## config.mk

```make
export PLATFORM = asap7
export DESIGN_NAME = branch_resolve_unit
export DESIGN_NICKNAME = d
export VERILOG_FILES = /design/src/rtl/branch_resolve_unit.sv
export SDC_FILE = /design/constraint.sdc
export NUM_CORES = 1
export LEC_CHECK = 0
export ABC_AREA = 1
export BUFFER_PORTS_ARGS = -buffer_cell BUFx3_ASAP7_75t_R
export CORE_AREA = 3 3 17.3 17.5
export CORNER = BC
export CTS_CLUSTER_SIZE = 12
export DETAILED_ROUTE_END_ITERATION = 12
export DIE_AREA = 0 0 20.3 20.5
export PLACE_DENSITY = 0.54
export SLEW_MARGIN = 5
export SYNTH_ARGS = -nofsm -noshare
export SYNTH_HDL_FRONTEND = slang
export SYNTH_SLANG_ARGS = --single-unit
```

## constraint.sdc

```tcl
# times in ps, capacitances in fF
create_clock -name clk -period 160 [get_ports clk]
set_clock_uncertainty 15 [all_clocks]
set_input_delay 32 -clock clk [delete_from_list [all_inputs] [get_ports clk]]
set_output_delay 32 -clock clk [all_outputs]
set_load 10 [all_outputs]
```

## src/rtl/branch_resolve_unit.sv

```systemverilog
// branch_resolve_unit: decodes branch type plus ALU Zero/Less flags into
// PC-select controls, registers them behind a one-deep valid/ready stage,
// and maintains a PC-indexed table of 2-bit saturating counters used for
// fetch-side prediction and for mispredict detection.
// Optional build macro: BRU_PERF_CNT_EN adds perf_branches/perf_mispredicts.
module branch_resolve_unit #(
    parameter int XLEN        = 32,
    parameter int BHT_ENTRIES = 16
) (
    input  logic            clk,
    input  logic            rst_n,
    input  logic            in_valid,
    output logic            in_ready,
    input  logic [2:0]      in_branch,
    input  logic            in_zero,
    input  logic            in_less,
    input  logic [XLEN-1:0] in_pc,
    input  logic            in_pred_taken,
    output logic            out_valid,
    input  logic            out_ready,
    output logic            out_pca_src,
    output logic            out_pcb_src,
    output logic            out_taken,
    output logic            out_mispredict,
    output logic [XLEN-1:0] out_pc,
    input  logic            flush,
    input  logic [XLEN-1:0] pred_pc,
    output logic            pred_taken
`ifdef BRU_PERF_CNT_EN
    ,
    output logic [31:0]     perf_branches,
    output logic [31:0]     perf_mispredicts
`endif
);

    localparam int IDX_W = $clog2(BHT_ENTRIES);

    logic                  out_valid_reg;
    logic                  out_pca_src_reg;
    logic                  out_pcb_src_reg;
    logic                  out_taken_reg;
    logic                  out_mispredict_reg;
    logic [XLEN-1:0]       out_pc_reg;

    logic [BHT_ENTRIES-1:0][1:0] bht_reg;
    logic [BHT_ENTRIES-1:0][1:0] bht_next;

    logic                  accept;
    logic                  taken_c;
    logic                  mispredict_c;
    logic                  bht_wr;
    logic [IDX_W-1:0]      upd_idx;
    logic [IDX_W-1:0]      pred_idx;

    // Only the word-index bits of pred_pc select a counter; the rest alias.
    logic                  unused_pred_bits;
    assign unused_pred_bits = ^{pred_pc[XLEN-1:IDX_W+2], pred_pc[1:0]};

    assign in_ready = !flush && (!out_valid_reg || out_ready);
    assign accept   = in_valid && in_ready;
    assign upd_idx  = in_pc[IDX_W+1:2];
    assign pred_idx = pred_pc[IDX_W+1:2];
    // Only conditional branches train the table; flush already blocks accept.
    assign bht_wr   = accept && in_branch[2];

    // Read returns the current (pre-update) counter; no write bypass.
    assign pred_taken = bht_reg[pred_idx][1];

    // Branch-type decode into taken and mispredict.
    always_comb begin
        taken_c      = 1'b0;
        mispredict_c = 1'b0;
        case (in_branch)
            3'b000: begin taken_c = 1'b0;     mispredict_c = in_pred_taken;  end
            3'b001: begin taken_c = 1'b1;     mispredict_c = !in_pred_taken; end
            3'b010,
            3'b011: begin taken_c = 1'b1;     mispredict_c = 1'b1;           end
            3'b100: begin taken_c = in_zero;  mispredict_c = (in_zero  != in_pred_taken); end
            3'b101: begin taken_c = !in_zero; mispredict_c = (!in_zero != in_pred_taken); end
            3'b110: begin taken_c = in_less;  mispredict_c = (in_less  != in_pred_taken); end
            default: begin taken_c = !in_less; mispredict_c = (!in_less != in_pred_taken); end
        endcase
    end

    // Per-entry saturating counter update, selected by the resolving PC.
    for (genvar gi = 0; gi < BHT_ENTRIES; gi++) begin : g_bht
        logic hit;
        assign hit = bht_wr && (upd_idx == IDX_W'(gi));
        assign bht_next[gi] = !hit ? bht_reg[gi] :
                              taken_c ? ((bht_reg[gi] == 2'b11) ? 2'b11 : bht_reg[gi] + 2'b01) :
                                        ((bht_reg[gi] == 2'b00) ? 2'b00 : bht_reg[gi] - 2'b01);
    end

    // Counter table register; reset to weakly not-taken.
    always_ff @(posedge clk) begin
        if (!rst_n) begin
            bht_reg <= {BHT_ENTRIES{2'b01}};
        end else begin
            bht_reg <= bht_next;
        end
    end

    // Output stage: flush kills, accept loads, otherwise drain when consumed.
    always_ff @(posedge clk) begin
        if (!rst_n) begin
            out_valid_reg      <= 1'b0;
            out_pca_src_reg    <= 1'b0;
            out_pcb_src_reg    <= 1'b0;
            out_taken_reg      <= 1'b0;
            out_mispredict_reg <= 1'b0;
            out_pc_reg         <= '0;
        end else if (flush) begin
            out_valid_reg      <= 1'b0;
        end else if (accept) begin
            out_valid_reg      <= 1'b1;
            out_pca_src_reg    <= taken_c;
            out_pcb_src_reg    <= (in_branch[2:1] == 2'b01);
            out_taken_reg      <= taken_c;
            out_mispredict_reg <= mispredict_c;
            out_pc_reg         <= in_pc;
        end else if (out_ready) begin
            out_valid_reg      <= 1'b0;
        end
    end

    assign out_valid      = out_valid_reg;
    assign out_pca_src    = out_pca_src_reg;
    assign out_pcb_src    = out_pcb_src_reg;
    assign out_taken      = out_taken_reg;
    assign out_mispredict = out_mispredict_reg;
    assign out_pc         = out_pc_reg;

`ifdef BRU_PERF_CNT_EN
    logic [31:0] perf_branches_reg;
    logic [31:0] perf_mispredicts_reg;

    // Event counters on accepted requests; free-running wrap.
    always_ff @(posedge clk) begin
        if (!rst_n) begin
            perf_branches_reg    <= '0;
            perf_mispredicts_reg <= '0;
        end else if (accept) begin
            if (in_branch != 3'b000) perf_branches_reg    <= perf_branches_reg + 32'd1;
            if (mispredict_c)        perf_mispredicts_reg <= perf_mispredicts_reg + 32'd1;
        end
    end

    assign perf_branches    = perf_branches_reg;
    assign perf_mispredicts = perf_mispredicts_reg;
`endif

endmodule
```

==> reports/qor.csv, run 1 <==
metric,value,unit
outcome,finished with violations,
failing checks,negative setup slack,
Period minus WS final,221,ps
"Cell Area, Placed",74.8,um2
DR vias/cell,5.93,
CTS Root Cell,BUFx4,
largest net degree at the start of global routing,23,
WL M2,670,um
first-pass GRT wire length,2540,um
M3 WL,820,um
Synth top area share,33.2,%
crit path capture type,output pin,
Die Ht,20.5,um
crit share post-route,138,%
Final ANT Viol Nets,0,
PwrDens,19900,nW/um2
Num CTS Buffers,9,
Max Fanout on Critical Path,2,
"area leader, netlist",DFFHQNx1,
Core Rows,52,
Die ar.,416,um2
GP Congestion,0.542,
I/O pins,114,
WS Path Type,register to output pin,
Post-route DRC,0,
initial core utilization,29.8,%
share of layout cells above drive strength 1,52.7,%
unrepaired setup endpoints after global routing,yes,
drt first pass iters,4,
"Net Count, Synth",586,
Final nets,824,
# port buffers,85,
Unique masters post-synth,24,
Tot GR Track Use,4.84,%
"top cells by area, synth","DFFHQNx1 (33%), OA21x2 (12%), NAND2x1 (9.4%)",
final max-slew violation count,0,
core area,200,um2
area grow syn2layout,51.3,%
Max-Cap Viols,0,
Static Leakage,63.2,nW
critical path launch point type,register,
Die Span X,20.3,um
synthesized area,59.7,um2
DRT iter0 DRCs,29,
final setup margin,-61.1,ps
HPWL Detailed,1210,um
worst skew pair latency,47,ps
WP data arrival,174,ps
ANT cells,0,
per-cell routed wire length,1.96,um
post-synthesis sequential area ratio,33.2,%
CTS tree,built,
post-route design area,90.4,um2
H-tree Lvls,3,
Mapped Cells,511,
DR vias,5083,
"Req. time, crit path",113,ps
grt total ovfl,0,
CTS max path bufs,2,
yosys warns,1,
Avg Inst Size Synth,0.117,um2
final core utilization,45.2,%
#FFs+latches synth,68,
Fmax,4.52,GHz
vias in the first global route,4935,
clock slew at reported path FFs,18,ps
worst-margin pin slew,64.9,ps
routed wl M4,114,um
Routed WL,1680,um
normalized max-slew margin,79.7,%
worst vdd ir,5.39,mV
"worst slack, placed",-35.3,ps
final setup fails,103,
Hold WC Path Type,input port to register,
Final Hold Viols,0,
clk sinks,68,
-- metrics by stage --
| step | std cells | power, W | setup TNS, ps | hold slack, ps |
|---|---|---|---|---|
| floorplan | 511 | 0.00102 | -1244 | 21.1 |
| global placement | 736 | 0.00114 | -1867 | 30.7 |
| detailed placement | 736 | 0.00114 | -1896 | 30.4 |
| CTS | 840 | 0.00179 | -1705 | 3.33 |
| global route | 857 | 0.00185 | -2308 | 1.77 |
| finish | 857 | 0.00180 | -1742 | 5.75 |
-- what timing repair did --
action | 4_1_cts | 5_1_grt
setup buffers | 19 | 16
gates resized for setup | 120 | 30
hold endpoints to repair | 33 | 0
pin swaps | 49 | 20
cloned | 4 | 1
hold buffers | 66 | 0
endpoints found under the setup margin | 101 | 106
-- final cells by class --
| type | instances | area (um2) |
|---|---|---|
| repair buffers | 250 | 25.4 |
| flip-flops and latches | 68 | 19.8 |
| fillers | 945 | 110 |
| clock buffers | 13 | 1.90 |
| clock inverters | 2 | 0.146 |
| inverters | 93 | 4.84 |
| multi-input cells | 327 | 35.2 |
| well taps | 104 | 3.03 |
-- report_power, final --
| group | leakage (nW) | total (W) | switching, W | internal, W |
|---|---|---|---|---|
| logic | 51.0 | 0.000563 | 0.000288 | 0.000274 |
| registers | 10.5 | 0.000682 | 0.0000123 | 0.000669 |
| clock network | 1.74 | 0.000556 | 0.000241 | 0.000315 |
| total | 63.2 | 0.00180 | 0.000542 | 0.00126 |
-- per-layer routing --
| metal | GRT usage [%] | vias up |
|---|---|---|
| M1 | - | 2103 |
| M2 | 9.83 | 2711 |
| M3 | 10.1 | 212 |
| M4 | 1.67 | 55 |
| M5 | 1.76 | 2 |
| M6 | 0 | 0 |
| M7 | 0 | - |
-- layout by cell type, fill, tap and decap left out, drive strengths merged --
cell | Yosys | layout
NAND3 | 20 | 20
OA211 | 2 | 2
AND2 | 5 | 5
INV | 93 | 95
NAND2 | 65 | 65
NOR3 | 2 | 2
AO21 | 24 | 24
NOR2 | 47 | 47
BUF | 23 | 263
AOI21 | 36 | 36
OAI21 | 37 | 37
OA21 | 72 | 72
AND3 | 8 | 8
OR3 | 8 | 8
DFFHQN | 68 | 68
OAI22 | 1 | 1
-- synth_stat cells, drive strengths merged --
| cell | number |
|---|---|
| DFFHQN | 68 |
| NAND2 | 65 |
| INV | 93 |
| AOI21 | 36 |
| OA21 | 72 |
| AO21 | 24 |
| AND2 | 5 |
| OAI21 | 37 |
| NAND3 | 20 |
| NOR3 | 2 |
| OA211 | 2 |
| BUF | 23 |
| OR3 | 8 |
| OAI22 | 1 |
| NOR2 | 47 |
| AND3 | 8 |
-- critical path: stages (launching register included) --
cell and delay (ps):
DFFHQNx1 45, AND2x2 19, OA21x2 16, AO21x1 15, OAI22x1 10, BUFx6f 18
-- path summary, 6_finish.rpt --
path,end,slack (ps),start,depth (start not counted)
setup / recovery,pred_taken,-61,bht_reg[11]$_SDFFE_PN0P_,5
hold / removal,out_pc[6]$_SDFFE_PN0P_,6,in_pc[6],4
setup reg to reg,bht_reg[8]$_SDFFE_PN1P_,-30,out_valid$_SDFFE_PP0P_,9
hold reg to reg,out_mispredict$_SDFFE_PN0P_,31,out_mispredict$_SDFFE_PN0P_,2
-- kinds of logic after synthesis --
kind of cell | after synthesis | share of synthesized area (%)
buffers and inverters | 116 | 10.5
flip-flops | 68 | 33.2
AND/OR/NAND/NOR | 155 | 25.6
AO/OA/AOI/OAI | 172 | 30.7
Power figures use the tool's default switching activity.
==> inputs of run 2 (changes only) <==
Settings changed: SETUP_SLACK_MARGIN set to 20.0.
==> run 2 against run 1 <==
  * The flow still finishes with violations (negative setup slack)
  * Global-route usage up 0.10 points
  * Cell area up 0.79%
  * Maximum frequency about the same
  * Clock-buffer cell count down 2
  * Wire length down 0.83%
  * Largest power group unchanged
  * Via count down 1.5%
  * Total power up 3.2%
  * Die area unchanged
  * Largest cell class unchanged
==> reports/qor.csv, run 2 (synthesized netlist as in run 1, its figures left out) <==
metric,value,unit,change
outcome,finished with violations,,unchanged
failing checks,negative setup slack,,unchanged
drt first pass iters,3,,was 4
HPWL Detailed,1240,um,was 1210 um
CP Capture Point,pred_taken,,unchanged
core area,200,um2,unchanged
GP Congestion,0.536,,was 0.542
Min Hold Slack,1.72,ps,was 5.75 ps
Fmax,4.52,GHz,about the same
Max-Cap Viols,0,,unchanged
Static Leakage,63.1,nW,was 63.2 nW
critical-path cell list,"AO21x1, AO21x1, AO21x1, OAI22x1, BUFx6f",,"was AND2x2, OA21x2, AO21x1, OAI22x1, BUFx6f"
Critical Path Max Stage Delay,44,ps,was 45 ps
"most common cell after layout, fill and taps aside",BUFx3,,unchanged
Worst R2R End,out_pc[26]$_SDFFE_PN0P_,,was bht_reg[8]$_SDFFE_PN1P_
Final Hold Viols,0,,unchanged
DR vias/cell,5.86,,was 5.93
final setup margin,-61.2,ps,was -61.1 ps
Max Fanout on Critical Path,2,,unchanged
ANT cells,0,,unchanged
total power,0.00186,W,was 0.00180 W
CTS max path bufs,2,,unchanged
routed wl M4,127,um,was 114 um
final max-slew violation count,0,,unchanged
"Max stage delay cell, worst path",DFFHQNx1,,unchanged
Routed WL,1670,um,was 1680 um
WL M2,659,um,was 670 um
DRT iter0 DRCs,59,,was 29
I/O pins,114,,unchanged
H-tree Lvls,3,,unchanged
"Req. time, crit path",113,ps,about the same
worst-margin pin slew,66.2,ps,was 64.9 ps
final setup fails,106,,was 103
first-pass GRT wire length,2570,um,was 2540 um
origin of the worst setup path,bht_reg[25]$_SDFFE_PN0P_,,was bht_reg[11]$_SDFFE_PN0P_
Core Rows,52,,unchanged
vias in the first global route,4976,,was 4935
crit share post-route,138,%,about the same
critical path launch point type,register,,unchanged
Final ANT Viol Nets,0,,unchanged
normalized max-slew margin,79.3,%,was 79.7%
worst vdd ir,8.59,mV,was 5.39 mV
Final nets,820,,was 824
clk sinks,68,,unchanged
Hold WC Path Type,input port to register,,unchanged
share of layout cells above drive strength 1,52.9,%,was 52.7%
worst reg2reg path depth,8,,was 9
Num CTS Buffers,9,,unchanged
Die ar.,416,um2,unchanged
most frequent cells in the layout,"BUFx3 (110), OA21x2 (72), DFFHQNx1 (68), BUFx2 (68), INVx1 (65)",,"was BUFx3 (119), OA21x2 (72), DFFHQNx1 (68), BUFx2 (68), INVx1 (58)"
Tot GR Track Use,4.94,%,was 4.84%
DR vias,5005,,was 5083
unrepaired setup endpoints after global routing,yes,,unchanged
initial core utilization,29.8,%,unchanged
CTS tree,built,,unchanged
M3 WL,779,um,was 820 um
final core utilization,45.5,%,was 45.2%
sum of negative setup slack,-2335,ps,was -1742 ps
largest net degree at the start of global routing,18,,was 23
grt total ovfl,0,,unchanged
Die Span X,20.3,um,unchanged
# port buffers,85,,unchanged
CTS Root Cell,BUFx4,,unchanged
WS Path Type,register to output pin,,unchanged
crit path capture type,output pin,,unchanged
worst skew pair latency,49,ps,was 47 ps
Critical R2R Launch,out_valid$_SDFFE_PP0P_,,unchanged
PwrDens,20400,nW/um2,was 19900 nW/um2
WP data arrival,174,ps,about the same
clock slew at reported path FFs,20,ps,was 18 ps
flop2flop setup slack,-38,ps,was -30 ps
Period minus WS final,221,ps,about the same
Die Ht,20.5,um,unchanged
per-cell routed wire length,1.96,um,about the same
area grow syn2layout,52.5,%,was 51.3%
"Cell Area, Placed",74.4,um2,was 74.8 um2
Worst path most repeated cell,AO21x1,,
post-route design area,91.1,um2,was 90.4 um2
Post-route DRC,0,,unchanged
## run 2: repair_timing
item                                    in CTS  in global routing
pin swaps                                   67                 19
setup buffers                               23                 12
gates cloned                                 5                  0
endpoints found under the setup margin     106                106
hold endpoints to repair                    36                  1
hold buffers                                66                  1
resized for setup                          130                 20
## run 2: metal layers
layer | GRT usage (%) | share of wire (%)
M2 | 10.5 | 39
M3 | 9.54 | 47
M4 | 1.89 | 7.6
M5 | 2.10 | 6.2
M6 | 0 | 0
M7 | 0 | 0
## run 2: how the worst min path moves through the flow
| stage | slack (ps) | depth (start not counted) | to | from |
|---|---|---|---|---|
| after floorplan | 21 | 2 | out_mispredict$_SDFFE_PN0P_ | in_pred_taken |
| after global placement | 30 | 2 | out_mispredict$_SDFFE_PN0P_ | out_mispredict$_SDFFE_PN0P_ |
| after detailed placement | 30 | 2 | out_mispredict$_SDFFE_PN0P_ | out_mispredict$_SDFFE_PN0P_ |
| after CTS | 0.01 | 4 | bht_reg[21]$_SDFFE_PN0P_ | rst_n |
| after global routing | 0.6 | 4 | out_pc[9]$_SDFFE_PN0P_ | in_pc[9] |
| final | 2 | 4 | bht_reg[21]$_SDFFE_PN0P_ | rst_n |
## run 2: area by class of cell
cell class              instances  area, um2
fillers                       952        109
repair buffers                246       25.0
clock buffers                  11       1.79
flip-flops and latches         68       19.8
well taps                     104       3.03
multi-input cells             327       35.8
inverters                      93       4.71
clock inverters                 5      0.948
## run 2: critical path, delay by kind of cell, from the launching register on
kind,cells,cell delay (ps)
DFF,1,44
AOI/OAI and AO/OA,4,62
buffers and inverters,1,18
## run 2: metrics by stage
step | setup WS, ps | cells
after global placement | -31.6 | 731
after floorplan | -50.9 | 511
after CTS | -63.5 | 841
after detailed placement | -33.7 | 731
final | -61.2 | 854
after global routing | -69.2 | 854
## run 2: power breakdown
part	internal, W	switching (W)	total, W
logic	0.000269	0.000289	0.000558
registers	0.000667	0.0000114	0.000679
clock network	0.000327	0.000294	0.000621
total	0.00126	0.000594	0.00186
